<file path="src/rtl/alu_issue_arbiter.sv">
// -----------------------------------------------------------------------------
// alu_issue_arbiter
//
// Registered issue stage in front of the shared ALU. Each cycle it chooses
// between the main pipeline's stage-1 ALU op and an auxiliary requester
// (debug/interrupt microsequencer). It decodes the winning 4-bit op through
// DECODE_ROM into the 8-bit ALU control word and drives the ALU active strobe
// one cycle later. A starvation counter makes sure a waiting aux request is
// forced through after STARVE_LIMIT consecutive pipeline grants.
//
// Parameters
//   STARVE_LIMIT  pipeline grants allowed while aux waits (legal 1..15)
//   DECODE_ROM    op-to-control table, entry n = DECODE_ROM[8n+7:8n]
//
// Ports
//   Clock         in   system clock, rising edge
//   Reset         in   asynchronous, active-high reset
//   PipeAluReq    in   pipeline has an ALU op this cycle
//   PipeAluOp     in   pipeline ALU op [3:0]
//   PipeAluStall  out  comb: pipeline op not accepted, hold it
//   AuxAluReq     in   aux requester has an op (held until granted)
//   AuxAluOp      in   aux ALU op [3:0]
//   AuxAluGnt     out  comb: one-cycle accept pulse for aux
//   AluCtrl       out  registered control word AC0..AC7
//   AluActive     out  registered: ALU performs the issued op this cycle
//   AluOwner      out  registered: 00 idle, 01 pipeline, 10 aux
// -----------------------------------------------------------------------------
module alu_issue_arbiter #(
   parameter int unsigned  STARVE_LIMIT = 4,
   parameter logic [127:0] DECODE_ROM   = 128'hFFEEDDCCBBAA99887766554433221100
) (
   input  logic       Clock,
   input  logic       Reset,
   input  logic       PipeAluReq,
   input  logic [3:0] PipeAluOp,
   output logic       PipeAluStall,
   input  logic       AuxAluReq,
   input  logic [3:0] AuxAluOp,
   output logic       AuxAluGnt,
   output logic [7:0] AluCtrl,
   output logic       AluActive,
   output logic [1:0] AluOwner
);

   // Decision encoding doubles as the AluOwner code.
   typedef enum logic [1:0] {
      DEC_IDLE = 2'b00,
      DEC_PIPE = 2'b01,
      DEC_AUX  = 2'b10
   } decision_e;

   localparam logic [3:0] LIMIT = 4'(STARVE_LIMIT);

   decision_e  decision;
   logic [3:0] win_op;
   logic       aux_forced;

   logic [7:0] ctrl_q,   ctrl_d;
   logic       active_q, active_d;
   logic [1:0] owner_q,  owner_d;
   logic [3:0] starve_q, starve_d;

   always_comb begin
      decision   = DEC_IDLE;
      win_op     = PipeAluOp;
      aux_forced = AuxAluReq && (starve_q == LIMIT);

      // Grants are suppressed while Reset is held so nothing is accepted
      // that the reset would then silently drop.
      if (!Reset) begin
         if (AuxAluReq && (!PipeAluReq || aux_forced)) begin
            decision = DEC_AUX;
            win_op   = AuxAluOp;
         end else if (PipeAluReq) begin
            decision = DEC_PIPE;
         end
      end

      AuxAluGnt    = (decision == DEC_AUX);
      PipeAluStall = PipeAluReq && (decision == DEC_AUX);

      // AluCtrl holds through idle cycles to avoid needless toggling.
      ctrl_d   = ctrl_q;
      active_d = 1'b0;
      owner_d  = decision;
      if (decision != DEC_IDLE) begin
         ctrl_d   = DECODE_ROM[{win_op, 3'b000} +: 8];
         active_d = 1'b1;
      end

      // Counts pipeline wins while aux waits. Saturation at LIMIT is implicit:
      // at LIMIT a waiting aux always wins, which clears the count.
      starve_d = starve_q;
      if ((decision == DEC_AUX) || !AuxAluReq) begin
         starve_d = 4'd0;
      end else if ((decision == DEC_PIPE) && (starve_q != LIMIT)) begin
         starve_d = starve_q + 4'd1;
      end
   end

   always_ff @(posedge Clock or posedge Reset) begin
      if (Reset) begin
         ctrl_q   <= 8'h00;
         active_q <= 1'b0;
         owner_q  <= 2'b00;
         starve_q <= 4'd0;
      end else begin
         ctrl_q   <= ctrl_d;
         active_q <= active_d;
         owner_q  <= owner_d;
         starve_q <= starve_d;
      end
   end

   assign AluCtrl   = ctrl_q;
   assign AluActive = active_q;
   assign AluOwner  = owner_q;

endmodule

</file>
<file path="config.mk">
export PLATFORM = ihp-sg13g2
export DESIGN_NAME = alu_issue_arbiter
export DESIGN_NICKNAME = d
export VERILOG_FILES = /design/src/rtl/alu_issue_arbiter.sv
export SDC_FILE = /design/constraint.sdc
export NUM_CORES = 1
export LEC_CHECK = 0
export ABC_AREA = 1
export BUFFER_PORTS_ARGS = -buffer_cell sg13g2_buf_4
export CORE_AREA = 25 25 88 91
export DETAILED_ROUTE_END_ITERATION = 16
export DIE_AREA = 0 0 113 116
export PLACE_DENSITY = 0.58
export SYNTH_ARGS = -nofsm -noshare
export SYNTH_HDL_FRONTEND = slang
export SYNTH_SLANG_ARGS = --single-unit
</file>
<file path="constraint.sdc">
create_clock -name Clock -period 1.1 [get_ports Clock]
set_input_delay 0.055 -clock Clock [delete_from_list [all_inputs] [get_ports Clock]]
set_output_delay 0.055 -clock Clock [all_outputs]
set_load 0.05 [all_outputs]
</file>
# Word-level counts from Yosys, hierarchy flattened
# Index checks and enable logic that the tools add are counted.
# W data, S select, Z words.
[word_totals] out_inout_bits=13 elab_cells=28 register_bits=15
[op_classes] n_eq_ne=4 n_mux=8 n_addsub=1 shifts=1 reduce_logical=10
[op_table] cell="$shiftx A128 B8 Y8 const A" count=1
[op_table] cell="$mux W4" count=4
[op_table] cell="$add A4 B1 Y4 const B" count=1
[op_table] cell="$eq A4 B3 Y1 const B" count=1
[op_table] cell="$logic_and A1 B1 Y1" count=4
[op_table] cell="$mux W2" count=2
[op_table] cell="$ne A4 B3 Y1 const B" count=1
[op_table] cell="$reduce_bool A2 Y1" count=2
[op_table] cell="$eq A2 B1 Y1 const B" count=1
[op_table] cell="$eq A2 B2 Y1 const B" count=1
[op_table] cell="$logic_not A1 Y1" count=2
[op_table] cell="$logic_or A1 B1 Y1" count=2
[op_table] cell="$mux W1" count=2

# Longest topological paths before layout
[depth] ltp_word=10 depth_mapped=8

# Worst setup path before layout
# Ideal clock, no wire load.
[synth_path] kind="reg2out" from="register starve_q[0]" to="output PipeAluStall" required_ns=1.045 arrival_time_ns=0.860 slack_ns=0.185 path_buffers=0 stages_incl_launch_ff=6 path_cell_list="dfrbpq_1 -> nor2_2 -> nand3_1 -> nand2_2 -> nand2_2 -> nor2_1"
[synth_between] elab_chain_len=8
[synth_lines] item="from (decl)" line_no="61" rtl="logic [3:0] starve_q, starve_d;"
[synth_lines] item="from (signal assigned)" line_no="111" rtl="starve_q <= starve_d;"
[synth_lines] item="$eq A4 B3 Y1" line_no="66" rtl="aux_forced = AuxAluReq && (starve_q == LIMIT);"
[synth_lines] item="$logic_and A1 B1 Y1" line_no="66"
[synth_lines] item="$logic_or A1 B1 Y1" line_no="71" rtl="if (AuxAluReq && (!PipeAluReq || aux_forced)) begin"
[synth_lines] item="$logic_and A1 B1 Y1" line_no="71"
[synth_lines] item="$mux W2" line_no="71"
[synth_lines] item="$mux W2" line_no="70" rtl="if (!Reset) begin"
[synth_lines] item="$eq A2 B2 Y1" line_no="80" rtl="PipeAluStall = PipeAluReq && (decision == DEC_AUX);"
[synth_lines] item="$logic_and A1 B1 Y1" line_no="80"
[synth_lines] item="to (decl)" line_no="36" rtl="output logic PipeAluStall,"
# No other way between the ends.

# Worst setup path in the final report
[layout_path] from="register starve_q[2]" to="output PipeAluStall"
# The elaborated chain is that of the path after synthesis.

==> impl_metrics.env <==
export IMPL_status="complete, no violations"
export IMPL_dpl_cell_area_um2=1360
export IMPL_gp_congestion=0.497
export IMPL_p_per_area_nw_per_um2=637
export IMPL_ys_types=14
export IMPL_peakVddDrop_mv=2.95
export IMPL_rsz0062_at_grt="yes"
export IMPL_slew_violations=0
export IMPL_internal_power_uw=709
export IMPL_setup_ws_ns=0.0660
export IMPL_combPwrFrac_pct=22.3
export IMPL_synthesis_area_um2=1030
export IMPL_worstPathArrival_ns=0.98
export IMPL_crit_fanout=7
export IMPL_clock_latency_ns=0.16
export IMPL_finalWirelength_mm=2.20
export IMPL_synth_most_common_cell="nand2_1"
export IMPL_grt_max_degree=8
export IMPL_fmax_mhz=967
export IMPL_startpoint_type="flip-flop"
export IMPL_n_tap_cell=0
export IMPL_path_class="reg -> out"
export IMPL_reg2reg_depth=9
export IMPL_diodes=0
export IMPL_synth_top_cell_area_share_pct=52.3
export IMPL_route_detailed_drc=0
export IMPL_wl_per_cell_um=20.9
export IMPL_dr_pass1_iters=4
export IMPL_clkPwrFrac_pct=15.0
export IMPL_fin_crit_sh_pct=94.0
export IMPL_drt_initial_drc_count=36
export IMPL_clock_sinks=11
export IMPL_ys_flop_type="dfrbpq_1"
export IMPL_crit_required_ns=1.04
export IMPL_io_buffers=24
export IMPL_holdPathEnd="AluOwner[0]$_DFF_PP0_"
export IMPL_synth_commonest_cells="nand2_1 (15), inv_1 (14), nand3_1 (12)"
export IMPL_ctsLongestPathBuffers=2
export IMPL_cts_reportedPaths_clkPinSlew_ns=0.07
export IMPL_ff_latch_area_um2=543
export IMPL_die_w_um=113
export IMPL_via_per_inst=5.09
export IMPL_p_sw_uw=221
export IMPL_fin_worst_skew_ns=0.00408
export IMPL_htreeDepth=1
export IMPL_finalCriticalPeriod_ns=1.03
export IMPL_regToRegSetupSlack_ns=0.12
export IMPL_place_ws_ns=0.209
export IMPL_drive_gt1_share_pct=35.2
export IMPL_cp_end_kind="primary output"
export IMPL_antenna_found_initial=0
export IMPL_final_area_um2=1460
export IMPL_nets=118
export IMPL_grt_pass1_wl_mm=3.42
export IMPL_route_vias_total=534
export IMPL_tightest_slew_ns=0.218
export IMPL_numCtsBuffers=3
export IMPL_finalSetupViolations=0
export IMPL_synthCells=74
export IMPL_ys_seq_area_share_pct=52.3
export IMPL_cts_tree="built"
export IMPL_start_util_pct=25.7
export IMPL_syn_area_per_cell_um2=13.9
export IMPL_hpwl_mm=1.87
export IMPL_max_slew_margin_pct=91.3
export IMPL_worstHoldPathCells=2
export IMPL_fanout_violations=0
export IMPL_ys_ff_latch=11
export IMPL_root_buffer="buf_2"
export IMPL_die_area_um2=13100
export IMPL_ctsHoldBuffers=0
export IMPL_multi_input_area_um2=383
export IMPL_grt_usage_pct=2.38
export IMPL_seqPwrFrac_pct=62.6
export IMPL_r2r_end="AluCtrl[0]$_DFFE_PP0P_"
export IMPL_swShare_pct=23.8
export IMPL_leakagePower_uw=0.169
export IMPL_maxCapViolations=0
export IMPL_yosys_warnings=1
export IMPL_r2r_start="starve_q[2]$_DFFE_PP0P_"
export IMPL_hold_class="in -> reg"
export IMPL_synth_area_top_cells="dfrbpq_1 (52%), nand2_1 (11%), nand3_1 (11%)"
export IMPL_overflow=0
export IMPL_ant_nets=0
export IMPL_hold_path_startpoint="Reset"
export IMPL_timing_hold_violations_final=0
export IMPL_fp_row_count=17
export IMPL_die_height_um=116
export IMPL_coreArea_um2=4010
export IMPL_grt_pass1_vias=557
export IMPL_synthToLayoutAreaGrowth_pct=41.7
export IMPL_holdWs_ns=0.0398
export IMPL_io_pins=25
export IMPL_synth_fp_nets=86
export IMPL_fill_cells=260
export IMPL_yosys_area_top_type="dfrbpq_1"
[metrics by stage]
step           power, µW  setup TNS, ns  std cells  utilization [%]
6_report             930              0        105             36.4
5_1_grt              965        -0.0339        105             36.4
4_1_cts              926              0         99             34.7
3_5_place_dp         796              0         95             33.8
3_3_place_gp         796              0         95             33.8
2_1_floorplan        708              0         74                -
[logic make-up (layout without fill, tap and decap cells)]
logic type | after synthesis | in the layout | share of synthesized area [%]
AND/OR/NAND/NOR | 38 | 38 | 31.0
buffers and inverters | 19 | 50 | 10.9
flip-flops | 11 | 11 | 52.3
AO/OA/AOI/OAI | 5 | 5 | 4.40
XOR/XNOR | 1 | 1 | 1.41
[repair_timing]
action                                  4_1_cts  5_1_grt
endpoints found under the setup margin        0        2
resized for setup                             0        6
hold endpoints to repair                      0        0
setup buffers                                 0        6
[metal layers]
| layer | global-route usage (%) | wire (µm) | vias up |
|---|---|---|---|
| Metal3 | 4.09 | 1050 | 3 |
| Metal2 | 5.56 | 1140 | 236 |
| Metal4 | 0 | 7 | 0 |
| Metal1 | - | - | 295 |
| Metal5 | 0 | 0 | - |
[critical path, cell delays in order (launching register included)]
cell and delay, ns:
dfrbpq_2 0.22, inv_2 0.03, nor2_2 0.05, nand3_1 0.11
nand2_2 0.10, nand2_2 0.12, nor2_2 0.09, buf_8 0.10
[cells in the final DEF (no fill, tap or decap)]
cell and count:
nor2b_1 1, inv_1 14, buf_8 2, dfrbpq_2 2, nor2_2 4, dfrbpq_1 9
nand2_2 2, nand3_1 12, buf_4 22, nand2b_1 1, nand2_1 15, o21ai_1 1
buf_2 3, buf_1 7, nor2_1 3, inv_2 2, a21oi_1 4, xor2_1 1
[power groups by stage]
stage	Sequential [µW]	Combinational (µW)	Clock (µW)
CTS	582	204	139
global placement	591	205	0
detailed placement	592	204	0
floorplan	627	81.1	0
global route	584	222	159
finish	583	208	140
[how the worst max path moves through the flow]
stage	startpoint	to	slack, ns	cells past startpoint
detailed placement	starve_q[2]$_DFFE_PP0P_	AluCtrl[3]$_DFFE_PP0P_	0.21	8
global route	starve_q[2]$_DFFE_PP0P_	PipeAluStall	-0.03	7
global placement	starve_q[2]$_DFFE_PP0P_	AluCtrl[3]$_DFFE_PP0P_	0.23	8
finish	starve_q[2]$_DFFE_PP0P_	PipeAluStall	0.07	7
floorplan	starve_q[0]$_DFFE_PP0P_	PipeAluStall	0.18	5
CTS	starve_q[2]$_DFFE_PP0P_	PipeAluStall	0.008	7
[flip-flops by register name, indices dropped and copies added, names as in the netlist]
name	cells
starve_q	4
AluCtrl	4
AluActive	1
AluOwner	2
[layout make-up]
| class | count | share of cell area [%] |
|---|---|---|
| clock inverter | 1 | 0.373 |
| multi-input combinational | 44 | 26.2 |
| timing repair buffer | 31 | 28.6 |
| clock buffer | 3 | 1.86 |
| sequential | 11 | 37.1 |
| inverter | 15 | 5.84 |
Power figures use the tool's default switching activity.
